### src/rtl/seven_seg_pkg.sv
// Shared constants, digit select type and hex-to-segment helper for the
// seven_seg_scan display driver.
package seven_seg_pkg;

    localparam logic [6:0] SEG_BLANK  = 7'b1111111;
    localparam logic [3:0] ANODE_OFF  = 4'b1111;
    localparam int         NUM_DIGITS = 4;

    // Active-low segment patterns, bit order {g,f,e,d,c,b,a}
    localparam logic [6:0] SEG_0 = 7'b1000000;
    localparam logic [6:0] SEG_1 = 7'b1111001;
    localparam logic [6:0] SEG_2 = 7'b0100100;
    localparam logic [6:0] SEG_3 = 7'b0110000;
    localparam logic [6:0] SEG_4 = 7'b0011001;
    localparam logic [6:0] SEG_5 = 7'b0010010;
    localparam logic [6:0] SEG_6 = 7'b0000010;
    localparam logic [6:0] SEG_7 = 7'b1111000;
    localparam logic [6:0] SEG_8 = 7'b0000000;
    localparam logic [6:0] SEG_9 = 7'b0010000;
    localparam logic [6:0] SEG_A = 7'b0001000;
    localparam logic [6:0] SEG_B = 7'b0000011;
    localparam logic [6:0] SEG_C = 7'b1000110;
    localparam logic [6:0] SEG_D = 7'b0100001;
    localparam logic [6:0] SEG_E = 7'b0000110;
    localparam logic [6:0] SEG_F = 7'b0001110;

    typedef logic [1:0] digit_sel_t;

    function automatic logic [6:0] hex_to_seg(input logic [3:0] hex);
        logic [6:0] seg;
        case (hex)
            4'h0:    seg = SEG_0;
            4'h1:    seg = SEG_1;
            4'h2:    seg = SEG_2;
            4'h3:    seg = SEG_3;
            4'h4:    seg = SEG_4;
            4'h5:    seg = SEG_5;
            4'h6:    seg = SEG_6;
            4'h7:    seg = SEG_7;
            4'h8:    seg = SEG_8;
            4'h9:    seg = SEG_9;
            4'hA:    seg = SEG_A;
            4'hB:    seg = SEG_B;
            4'hC:    seg = SEG_C;
            4'hD:    seg = SEG_D;
            4'hE:    seg = SEG_E;
            4'hF:    seg = SEG_F;
            default: seg = SEG_BLANK;
        endcase
        return seg;
    endfunction

endpackage

### src/rtl/seg_hex_decoder.sv
// Combinational 4-bit hex to active-low 7-segment decoder.
module seg_hex_decoder
    import seven_seg_pkg::*;
(
    input  logic [3:0] hex,
    output logic [6:0] seg
);

    // Decode the selected nibble into segment drive
    always_comb begin
        seg = hex_to_seg(hex);
    end

endmodule

### src/rtl/seven_seg_scan.sv
// 4-digit common-anode scan driver with blink phase generation.
// Optional leading-zero suppression is enabled by defining LEADING_ZERO_BLANK_EN.
module seven_seg_scan
    import seven_seg_pkg::*;
#(
    parameter int REFRESH_DIV = 100000,
    parameter int BLINK_DIV   = 25000000
) (
    input  logic        clk,
    input  logic        reset,
    input  logic [15:0] value,
    input  logic [3:0]  dp_mask,
    input  logic [3:0]  blank_mask,
    input  logic        blink_en,
    output logic [3:0]  anode,
    output logic [6:0]  seg,
    output logic        decimal_p,
    output logic        blink,
    output logic        digit_tick
);

    localparam int REFRESH_W = $clog2(REFRESH_DIV);
    localparam int BLINK_W   = $clog2(BLINK_DIV);
    localparam logic [REFRESH_W-1:0] REFRESH_LAST = REFRESH_W'(REFRESH_DIV - 1);
    localparam logic [BLINK_W-1:0]   BLINK_LAST   = BLINK_W'(BLINK_DIV - 1);

    logic [REFRESH_W-1:0] refresh_cnt_r;
    logic [BLINK_W-1:0]   blink_cnt_r;
    digit_sel_t           digit_sel_r;

    logic       refresh_wrap_s;
    logic       blink_wrap_s;
    logic [3:0] nibble_s;
    logic [3:0] digit_onehot_s;
    logic [3:0] suppress_s;
    logic [6:0] dec_seg_s;
    logic [3:0] anode_s;
    logic [6:0] seg_s;
    logic       decimal_p_s;

    assign refresh_wrap_s = (refresh_cnt_r == REFRESH_LAST);
    assign blink_wrap_s   = (blink_cnt_r == BLINK_LAST);

`ifdef LEADING_ZERO_BLANK_EN
    // A digit is suppressed when it and every digit to its left are zero
    assign suppress_s = {value[15:12] == 4'd0, value[15:8] == 8'd0,
                         value[15:4] == 12'd0, 1'b0};
`else
    assign suppress_s = 4'b0000;
`endif

    // Select the nibble and one-hot anode position for the active digit
    always_comb begin
        digit_onehot_s = 4'b0001 << digit_sel_r;
        case (digit_sel_r)
            2'd0:    nibble_s = value[3:0];
            2'd1:    nibble_s = value[7:4];
            2'd2:    nibble_s = value[11:8];
            2'd3:    nibble_s = value[15:12];
            default: nibble_s = value[3:0];
        endcase
    end

    seg_hex_decoder u_dec (
        .hex (nibble_s),
        .seg (dec_seg_s)
    );

    // Next output drive: blank overrides suppression, which keeps only a lit dp
    always_comb begin
        anode_s     = ANODE_OFF;
        seg_s       = SEG_BLANK;
        decimal_p_s = 1'b1;
        if (blank_mask[digit_sel_r]) begin
            anode_s     = ANODE_OFF;
            seg_s       = SEG_BLANK;
            decimal_p_s = 1'b1;
        end else if (suppress_s[digit_sel_r]) begin
            if (dp_mask[digit_sel_r]) begin
                anode_s     = ~digit_onehot_s;
                seg_s       = SEG_BLANK;
                decimal_p_s = 1'b0;
            end else begin
                anode_s     = ANODE_OFF;
                seg_s       = SEG_BLANK;
                decimal_p_s = 1'b1;
            end
        end else begin
            anode_s     = ~digit_onehot_s;
            seg_s       = dec_seg_s;
            decimal_p_s = ~dp_mask[digit_sel_r];
        end
    end

    // Refresh divider and digit scan position
    always_ff @(posedge clk) begin
        if (reset) begin
            refresh_cnt_r <= '0;
            digit_sel_r   <= 2'd0;
            digit_tick    <= 1'b0;
        end else begin
            digit_tick <= refresh_wrap_s;
            if (refresh_wrap_s) begin
                refresh_cnt_r <= '0;
                digit_sel_r   <= digit_sel_r + 2'd1;
            end else begin
                refresh_cnt_r <= refresh_cnt_r + REFRESH_W'(1);
            end
        end
    end

    // Blink phase; disabled blink parks the counter so re-enable starts a full on-phase
    always_ff @(posedge clk) begin
        if (reset) begin
            blink_cnt_r <= '0;
            blink       <= 1'b1;
        end else if (!blink_en) begin
            blink_cnt_r <= '0;
            blink       <= 1'b1;
        end else if (blink_wrap_s) begin
            blink_cnt_r <= '0;
            blink       <= ~blink;
        end else begin
            blink_cnt_r <= blink_cnt_r + BLINK_W'(1);
        end
    end

    // Register display drive from the live inputs
    always_ff @(posedge clk) begin
        if (reset) begin
            anode     <= ANODE_OFF;
            seg       <= SEG_BLANK;
            decimal_p <= 1'b1;
        end else begin
            anode     <= anode_s;
            seg       <= seg_s;
            decimal_p <= decimal_p_s;
        end
    end

endmodule

### config.mk
export PLATFORM = ihp-sg13g2
export DESIGN_NAME = seven_seg_scan
export DESIGN_NICKNAME = d
export VERILOG_FILES = /design/src/rtl/seven_seg_pkg.sv /design/src/rtl/seg_hex_decoder.sv /design/src/rtl/seven_seg_scan.sv
export SDC_FILE = /design/constraint.sdc
export NUM_CORES = 1
export LEC_CHECK = 0
export BUFFER_PORTS_ARGS = -buffer_cell sg13g2_buf_2
export CORE_AREA = 24 24 128 131
export CTS_BUF_LIST = sg13g2_buf_16
export CTS_CLUSTER_DIAMETER = 80
export DETAILED_ROUTE_END_ITERATION = 8
export DIE_AREA = 0 0 152 155
export GPL_TIMING_DRIVEN = 0
export PLACE_DENSITY_LB_ADDON = 0.25
export SLEW_MARGIN = 20
export SYNTH_ARGS = -nofsm -noshare
export SYNTH_HDL_FRONTEND = slang
export SYNTH_SLANG_ARGS = --single-unit
### constraint.sdc
create_clock -name clk -period 1.38 [get_ports clk]
set_clock_uncertainty 0.1 [all_clocks]
set_input_delay 0.069 -clock clk [delete_from_list [all_inputs] [get_ports clk]]
set_output_delay 0.069 -clock clk [all_outputs]
set_load 0.01 [all_outputs]
==> results.md, run 1 <==
* Max-slew headroom at 91.9%
* Initial antenna violation count at 0
* Power Total at roughly 4.8 mW
* Initial DRT Pass Iterations at 4
* Peak VDD IR at between 0.02 and 0.03 V
* Gr ovfl total at 0
* Skew-Pair Late Insertion Delay at ~0.21 ns
* Die Wd at roughly 150 um
* Max-fanout violation count at 1
* DP HPWL at between 6 and 7 mm
* Die height at between 150 and 200 um
* Clk root buf: buf_16
* Core area at approximately 0.011 mm^2
* Worst Path Max Fanout at 8
* P&R area growth vs syn at 38.0%
* First-pass GRT wire length at roughly 14 mm
* Synthesis warning total at 1
* WL Metal2 at between 5 and 6 mm
* Setup-failing EPs final at 4
* Mapped Area at ~0.0053 mm^2
* Metal3 routed WL at about 3.7 mm
* Status: finished, violations left
* Largest net degree at the start of global routing at 17
* Crit share post-route at 102%
* Fmax at roughly 0.7 GHz
* Synth Register Bits at 58
* Critical path data arrival time at ~1.4 ns
* Worst Hold Depth at 3
* Worst setup EP type: flop
* Final GP Congestion at a little under 0.6
* Critical path type: reg2reg
* Setup TNS at -0.0376 ns
* Failing checks: fanout limit, setup timing
* Num CTS Buffers at 17
* Fin nets at around 460
* Hold Violations, Final at 0
* Power Density at about 660 mW/mm^2
* Clock buffer depth at 2
* Worst Setup Slack, final at -0.0237 ns
* TritonCTS clock tree: done
* Via count at 2251
* Vias in the first global route at roughly 2400
* # DRC at 0
* Sequential fraction of the synthesis area at a little over half
* Die area at ~0.024 mm^2
* Static leakage at between 200 and 300 nW
* Port bufs at 39
* Clock sinks at 58
* Average vias per placed instance at slightly above 5
* DRT iter0 DRCs at around 110
* Routed wire per std cell at ~21 um
* Netlist cell types at 33
* Overall Global Routing Usage at 5.47%
* Post-route ant nets at 0
* IO Count at between 40 and 50
* Final wirelength at slightly above 9 mm
* Mean Syn Cell Area at around 19 um^2
* Tap Count at 0
* Max-slew violations at 0
* Layout fillers at 470
* Layout cell share with drive strength beyond 1 at a little over a fifth
* Startpoint Class: flop
* Final min period at approximately 1.4 ns
* Total of max-cap violations at 0
* Cell count of the worst reg-to-reg path at 8
* Mapped Cells at about 280
* Most frequent cells in the layout: 58 x tiehi, 50 x nor2_1, 50 x dfrbpq_1
* Num rows at 27
* Tightest Hold Check Type: in2reg
* Ant diodes at 0
* Routed wl Metal4 at ~160 um
* Unrepaired setup endpoints after global routing: yes
* Initial core utilization at between 50% and 60%
* Clock transition at path regs at approximately 0.020 ns
* Worst hold margin at approximately 0.0065 ns
* Htree depth at 4
* Actual slew at the worst max-slew pin at slightly above 0.2 ns
* Worst EP required at ~1.4 ns
* Most common cell after layout, fill and taps aside: tiehi
[sequential cells by signal, summed over array words and instances, names as in the netlist]
signal and cells:
anode 4, blink 1, blink_cnt_r 25, decimal_p 1, digit_sel_r 2, digit_tick 1, refresh_cnt_r 17, seg 7
[cell type report]
type | count | area (um^2) | area share (%)
Tie cell | 58 | 421 | 5.76
Clock inverter | 6 | 32.7 | 0.447
Clock buffer | 17 | 771 | 10.5
Multi-Input combinational cell | 204 | 2310 | 31.5
Timing Repair Buffer | 74 | 757 | 10.3
Inverter | 8 | 43.5 | 0.596
Sequential cell | 58 | 2860 | 39.1
Buffer | 9 | 125 | 1.71
[through the flow]
step / instances / worst slack, ns / util [%] / area (um^2)
global placement: 378 / -0.190 / 57.3 / 6070
global route: 434 / -0.117 / 69.1 / 7310
finish: 434 / -0.0237 / 69.1 / 7310
detailed placement: 390 / -0.445 / 58.2 / 6150
floorplan: 339 / 0.0180 / - / 5710
CTS: 422 / 0.00902 / 67.4 / 7130
[cell families (layout without fill, tap and decap cells)]
kind of cell	count (synthesis)	in the layout	share of synthesized area, %
other	1	58	0.137
flip-flops	58	58	53.6
AND/OR/NAND/NOR	142	142	24.3
AO/OA/AOI/OAI	13	13	2.36
XOR/XNOR	42	42	11.5
multiplexers	7	7	4.66
buffers and inverters	19	114	3.42
[worst max-delay path: stages (launching register included)]
cell and delay, ns:
dfrbpq_2 0.19, nand4_1 0.19, buf_2 0.14, nor4_2 0.15, buf_8 0.13, buf_16 0.07, nand4_1 0.12, xor2_1 0.14
nor2_2 0.05
[Yosys cell counts]
| cell | count | area [um^2] |
|---|---|---|
| mux2_1 | 1 | 18.1 |
| and4_2 | 1 | 16.3 |
| nor2_2 | 2 | 21.8 |
| nand4_1 | 12 | 131 |
| or2_2 | 2 | 21.8 |
| buf_8 | 3 | 70.8 |
| and2_1 | 6 | 54.4 |
| xnor2_1 | 14 | 203 |
| nor4_2 | 1 | 21.8 |
| xor2_1 | 28 | 406 |
| mux4_1 | 6 | 229 |
| nor2b_1 | 6 | 54.4 |
| nor2_1 | 51 | 370 |
| nand2b_1 | 3 | 27.2 |
| a21oi_1 | 4 | 36.3 |
| nor3_1 | 3 | 27.2 |
| buf_1 | 6 | 43.5 |
| nand2_1 | 17 | 123 |
| dfrbpq_1 | 58 | 2840 |
| tiehi | 1 | 7.26 |
| nor4_1 | 3 | 32.7 |
| nand3b_1 | 2 | 25.4 |
| inv_1 | 8 | 43.5 |
| buf_4 | 1 | 14.5 |
| nand2b_2 | 1 | 14.5 |
| or2_1 | 1 | 9.07 |
| o21ai_1 | 7 | 63.5 |
| a21o_1 | 2 | 25.4 |
| buf_2 | 1 | 9.07 |
| and4_1 | 7 | 102 |
| and3_1 | 4 | 50.8 |
| or3_1 | 1 | 12.7 |
| nand3_1 | 19 | 172 |
[where the power goes]
part | internal [mW] | switching (mW) | total [mW]
Sequential | 2.27 | 0.00875 | 2.28
Clock | 1.78 | 0.633 | 2.42
Combinational | 0.0749 | 0.0790 | 0.154
Total | 4.13 | 0.721 | 4.85
[repair_timing]
item	4_1_cts	5_1_grt
gates cloned	0	0
pin swaps	5	15
gates resized for setup	26	16
hold buffers	1	0
endpoints found under the setup margin	46	33
setup buffers	9	13
hold endpoints to repair	3	0
[routing by layer]
layer	GRT usage [%]	share of wire, %	up-vias
Metal5	0	0	-
Metal4	0	1.7	0
Metal1	-	-	1255
Metal3	8.00	41	28
Metal2	14.7	58	968
[path summary, 6_finish.rpt]
check | startpoint | endpoint | slack [ns]
hold / removal | reset | blink | 0.007
setup reg to reg | blink_cnt_r[0] | blink_cnt_r[20] | -0.02
setup / recovery | blink_cnt_r[0] | blink_cnt_r[20] | -0.02
hold reg to reg | refresh_cnt_r[0] | refresh_cnt_r[0] | 0.19
Note: power is estimated with default switching activity, not from simulation.
==> run 2: changes to the inputs <==
- CORE_AREA: 24 24 128 131 -> 24 24 126 129
- DIE_AREA: 0 0 152 155 -> 0 0 150 153
- MAX_ROUTING_LAYER: not set -> Metal4
==> run 2 against run 1 <==
- the run still ends with fanout limit, setup timing unresolved
- cell area increased by 1.0%
- wire length up 1.7%
- clock power about the same
- register-to-register slack improved by 0.02 ns
- sequential cell count did not move
- clock-buffer cell count stayed put
- die area shrank 2.6%
- non-clock buffer count grew 3
- largest power group unchanged
==> results.md, run 2 (synthesis results as in run 1) <==
* Status: finished, violations left
* Failing checks: fanout limit, setup timing
* Post-route ant nets at 0
* Largest net degree at the start of global routing at 17
* Clock transition at path regs at around 0.020 ns
* Pre-CTS setup slack at -0.411 ns
* Die area at 0.0230 mm^2
* # DRC at 0
* Worst Path Max Fanout at 8
* Routed wire per std cell at around 21 um
* Clock buffer depth at 2
* Final min period at approximately 1.4 ns
* Fin nets at 460
* DRT iter0 DRCs at approximately 110
* Worst Setup Slack, final at -0.00865 ns
* Clk root buf: buf_16
* Setup-failing EPs final at 1
* Vias in the first global route at between 2000 and 2500
* Final GP Congestion at 0.709
* Clock sinks at a little under 60
* Ant diodes at 0
* Hold Crit Start: reset
* DP HPWL at 6.55 mm
* Top Registers: blink_cnt_r x25, refresh_cnt_r x17, seg x7
* Static leakage at 249 nW
* TritonCTS clock tree: done
* Initial core utilization at just over 50%
* Critical path data arrival time at between 1 and 1.5 ns
* Port bufs at 39
* Unrepaired setup endpoints after global routing: yes
* Max-slew violations at 0
* Total of max-cap violations at 0
* Most frequent cells in the layout: 58 x tiehi, 50 x nor2_1, 49 x dfrbpq_1
* Worst R2R Start: blink_cnt_r[3]
* P&R area growth vs syn at 39.4%
* Core area at between 0.01 and 0.015 mm^2
* Power Density at between 600 and 700 mW/mm^2
* Initial antenna violation count at 0
* IO Count at between 40 and 50
* Largest Register: blink_cnt_r
* Average vias per placed instance at between 5 and 6
* Skew-Pair Late Insertion Delay at 0.21 ns
* Num rows at 27
* Max-fanout violation count at 1
* Critical path type: reg2reg
* Cell count of the worst reg-to-reg path at 9
* Initial DRT Pass Iterations at 4
* Num CTS Buffers at 17
* Crit share post-route at 101%
* Die height at around 150 um
* Overall Global Routing Usage at 7.92%
* Worst EP required at 1.37 ns
* First-pass GRT wire length at 14.6 mm
* Most common cell after layout, fill and taps aside: tiehi
* Peak VDD IR at about 0.0043 V
* Worst setup EP type: flop
* Htree depth at 4
* Fmax at between 0.7 and 0.8 GHz
* Layout cell share with drive strength beyond 1 at between 20% and 30%
* Tightest Hold Check Type: in2reg
* Worst Hold Depth at 3
* Register-to-register setup slack at -0.009 ns
* Max-slew headroom at roughly 90%
* Hold Violations, Final at 0
* Actual slew at the worst max-slew pin at about 0.25 ns
* Via count at approximately 2300
* Tap Count at 0
* Die Wd at ~150 um
* Gr ovfl total at 0
* Hold Path End: blink_cnt_r[4]
* Reg-to-reg endpoint: blink_cnt_r[20]
* Startpoint Class: flop
* Max FFs per register at 25
* Worst hold margin at 0.0268 ns
* Final wirelength at slightly above 9 mm
run 2: changes by cell type in the layout (fill, tap and decap cells not counted):
cell,change
buf_8,+1
inv_2,+1
buf_1,-3
inv_1,-1
or2_2,+1
dfrbpq_1,-1
dfrbpq_2,+1
buf_2,+1
buf_4,+4
or2_1,-1
run 2: worst max path at each step:
stage,start,cells past startpoint,endpoint
final,blink_cnt_r[3],9,blink_cnt_r[20]
after global routing,blink_cnt_r[3],9,blink_cnt_r[20]
after CTS,blink_cnt_r[2],9,blink_cnt_r[20]
after detailed placement,blink_cnt_r[0],7,blink_cnt_r[20]
after global placement,blink_cnt_r[0],6,blink_cnt_r[20]
after floorplan,blink_cnt_r[0],6,blink_cnt_r[20]
run 2: final cells by class:
class,count,area [um^2]
Sequential cell,58,2860
Fill cell,432,3000
Clock inverter,6,32.7
Timing Repair Buffer,76,816
Tie cell,58,421
Clock buffer,17,771
Inverter,8,45.4
Buffer,10,134
Multi-Input combinational cell,204,2310
run 2: critical path: stages, from the launching register on:
cell      delay [ns]
dfrbpq_2        0.19
nand4_1         0.13
buf_2           0.12
nor4_2          0.14
buf_2           0.13
buf_8           0.08
buf_16          0.07
nand4_1         0.13
xor2_1          0.14
nor2_2          0.05
run 2: stage by stage:
step	total power [mW]	util [%]	cells	TNS, ns	cell area, um^2
floorplan	2.37	-	339	0	5710
global placement	2.42	58.4	378	-4.10	6070
detailed placement	2.42	59.3	390	-9.38	6150
CTS	4.85	68.6	422	-0.00616	7120
global route	4.96	71.1	437	-0.934	7390
finish	4.84	71.1	437	-0.00865	7390
run 2: repair_timing:
action                     4_1_cts  5_1_grt
setup buffers                    9       15
gates resized for setup         25       26
hold endpoints to repair         3        0
gates cloned                     0        0
pin swaps                        6       14
hold buffers                     1        0
setup endpoints to repair       45       29
run 2: layer usage:
layer | vias to the layer above | wire [um] | global-route usage (%)
Metal2 | 992 | 5330 | 15.3
Metal3 | 24 | 3790 | 8.37
Metal4 | 0 | 144 | 0
Metal5 | - | 0 | -
Metal1 | 1262 | - | -
run 2: power by group:
| part | internal [mW] | total (mW) | switching (mW) |
|---|---|---|---|
| clock | 1.78 | 2.41 | 0.623 |
| sequential | 2.27 | 2.28 | 0.00857 |
| combinational | 0.0743 | 0.155 | 0.0802 |
| total | 4.13 | 4.84 | 0.712 |
==> run 3: changes to the inputs <==
- RECOVER_POWER: not set -> 50
==> run 3 against run 2 <==
- the flow still finishes with violations (fanout limit, setup timing)
- die area unchanged
- sequential share of layout area is 0.14 points higher
- clock power about the same
- first-iteration DRC count rose by 3.5%
- register-to-register slack about the same
- global-route usage did not move
- via count grew 0.44%
- sequential cell count did not move
- wire length hardly changed
- cell area fell by 0.37%
- critical path type unchanged
- largest cell class unchanged
==> results.md, run 3 (synthesis results as in run 1) <==
* Most frequent cells in the layout: 58 x tiehi, 50 x nor2_1, 49 x dfrbpq_1
* Routed wire per std cell at 21.2 um
* TritonCTS clock tree: done
* Final min period at ~1.4 ns
* Max-slew violations at 0
* Hold Crit Start: reset
* Worst Path Max Fanout at 8
* Post-route ant nets at 0
* Worst hold margin at approximately 0.022 ns
* Register-to-register setup slack at -0.02 ns
* Core area at between 0.01 and 0.015 mm^2
* Largest net degree at the start of global routing at 17
* Initial antenna violation count at 0
* Tap Count at 0
* Total of max-cap violations at 0
* Status: finished, violations left
* Top Registers: blink_cnt_r x25, refresh_cnt_r x17, seg x7
* Num CTS Buffers at 17
* Vias in the first global route at around 2300
* Tightest Hold Check Type: in2reg
* Max FFs per register at 25
* Clk root buf: buf_16
* Final wirelength at between 9 and 10 mm
* Finished Cell Area at between 0.007 and 0.008 mm^2
* # DRC at 0
* Via count at between 2000 and 2500
* Final GP Congestion at slightly above 0.7
* Combinational power share at ~3.1%
* Setup-failing EPs final at 1
* Hold Path End: blink_cnt_r[4]
* Worst Setup Slack, final at -0.0199 ns
* Cell count of the worst reg-to-reg path at 9
* Critical path data arrival time at ~1.4 ns
* Failing checks: fanout limit, setup timing
* Clock network fraction of design power at about half
* Gr ovfl total at 0
* Average vias per placed instance at around 5.2
* Port bufs at 39
* Unrepaired setup endpoints after global routing: yes
* Ant diodes at 0
* Critical path type: reg2reg
* Fmax at slightly above 0.7 GHz
* Die height at ~150 um
* Actual slew at the worst max-slew pin at 0.247 ns
* Static leakage at 250 nW
* Peak VDD IR at 0.0121 V
* Clock buffer depth at 2
* Worst R2R Start: blink_cnt_r[0]
* IO Count at 41
* Reg-to-reg endpoint: blink_cnt_r[20]
* Worst EP required at 1.37 ns
* Startpoint Class: flop
* Die Wd at about 150 um
* Crit share post-route at 101%
* Switching Share at ~15%
* Max-fanout violation count at 1
* Layout cell share with drive strength beyond 1 at 20.4%
* Placed Area at between 0.006 and 0.007 mm^2
* Fin nets at 460
* Seq pwr share at around 47%
* Worst setup EP type: flop
* Overall Global Routing Usage at 7.92%
* P_int at 4.12 mW
* DP HPWL at 6.55 mm
* Skew-Pair Late Insertion Delay at 0.21 ns
* Hold Violations, Final at 0
* Worst Hold Depth at 3
* Pre-CTS setup slack at -0.411 ns
* Num rows at 27
* Initial core utilization at 51.0%
* Net Switching at 0.711 mW
* Htree depth at 4
* Largest Register: blink_cnt_r
* Initial DRT Pass Iterations at 4
* Power Density at between 600 and 700 mW/mm^2
* First-pass GRT wire length at between 10 and 15 mm
* P&R area growth vs syn at 38.9%
* Most common cell after layout, fill and taps aside: tiehi
* Die area at between 0.02 and 0.025 mm^2
* DRT iter0 DRCs at approximately 120
* Clock sinks at 58
* Max-slew headroom at 90.2%
* Clock transition at path regs at ~0.02 ns
==> run 3: cell count changes in the layout (fill, tap and decap cells not counted) <==
cell,before,now
and2_1,5,6
buf_1,23,37
and2_2,1,0
buf_2,45,31
==> run 3: layout make-up <==
class	count	area (um^2)
tie cells	58	421
fillers	439	3030
repair buffers	76	791
inverters	8	45.4
clock buffers	17	771
multi-input cells	204	2310
plain buffers	10	134
flip-flops and latches	58	2860
clock inverters	6	32.7
==> run 3: worst max path at each step <==
stage,startpoint,endpoint
after floorplan,blink_cnt_r[0],blink_cnt_r[20]
after global placement,blink_cnt_r[0],blink_cnt_r[20]
after detailed placement,blink_cnt_r[0],blink_cnt_r[20]
after CTS,blink_cnt_r[2],blink_cnt_r[20]
after global routing,blink_cnt_r[3],blink_cnt_r[20]
final,blink_cnt_r[0],blink_cnt_r[20]
==> run 3: stage by stage <==
| step | std cells | TNS [ns] | power, mW | utilization, % |
|---|---|---|---|---|
| after global routing | 437 | -1.03 | 4.95 | 70.9 |
| final | 437 | -0.0199 | 4.84 | 70.9 |
| after CTS | 422 | -0.00616 | 4.85 | 68.6 |
| after detailed placement | 390 | -9.38 | 2.42 | 59.3 |
| after global placement | 378 | -4.10 | 2.42 | 58.4 |
| after floorplan | 339 | 0 | 2.37 | - |
==> run 3: routing by layer <==
| metal | global-route usage, % | wire length, um |
|---|---|---|
| Metal2 | 15.3 | 5290 |
| Metal3 | 8.37 | 3790 |
| Metal5 | - | 0 |
| Metal4 | 0 | 186 |
==> run 3: power by group through the flow <==
stage               Combinational (mW)  Clock, mW  Sequential, mW
floorplan                       0.0766          0            2.29
global route                     0.169       2.51            2.28
finish                           0.152       2.41            2.28
CTS                              0.141       2.43            2.28
detailed placement               0.134          0            2.29
global placement                 0.125          0            2.29
==> run 3: timing repair <==
item | in CTS | in global routing
setup endpoints to repair | 45 | 29
hold buffers | 1 | 0
setup buffers | 9 | 15
resized for setup | 25 | 26
pin swaps | 6 | 14
hold endpoints to repair | 3 | 0
==> run 3: worst max-delay path: stages (launching register included) <==
cell	delay [ns]
dfrbpq_2	0.19
nand4_1	0.13
buf_2	0.12
nor4_2	0.14
buf_2	0.13
buf_8	0.08
buf_16	0.07
nand4_1	0.13
xor2_1	0.15
nor2_2	0.05
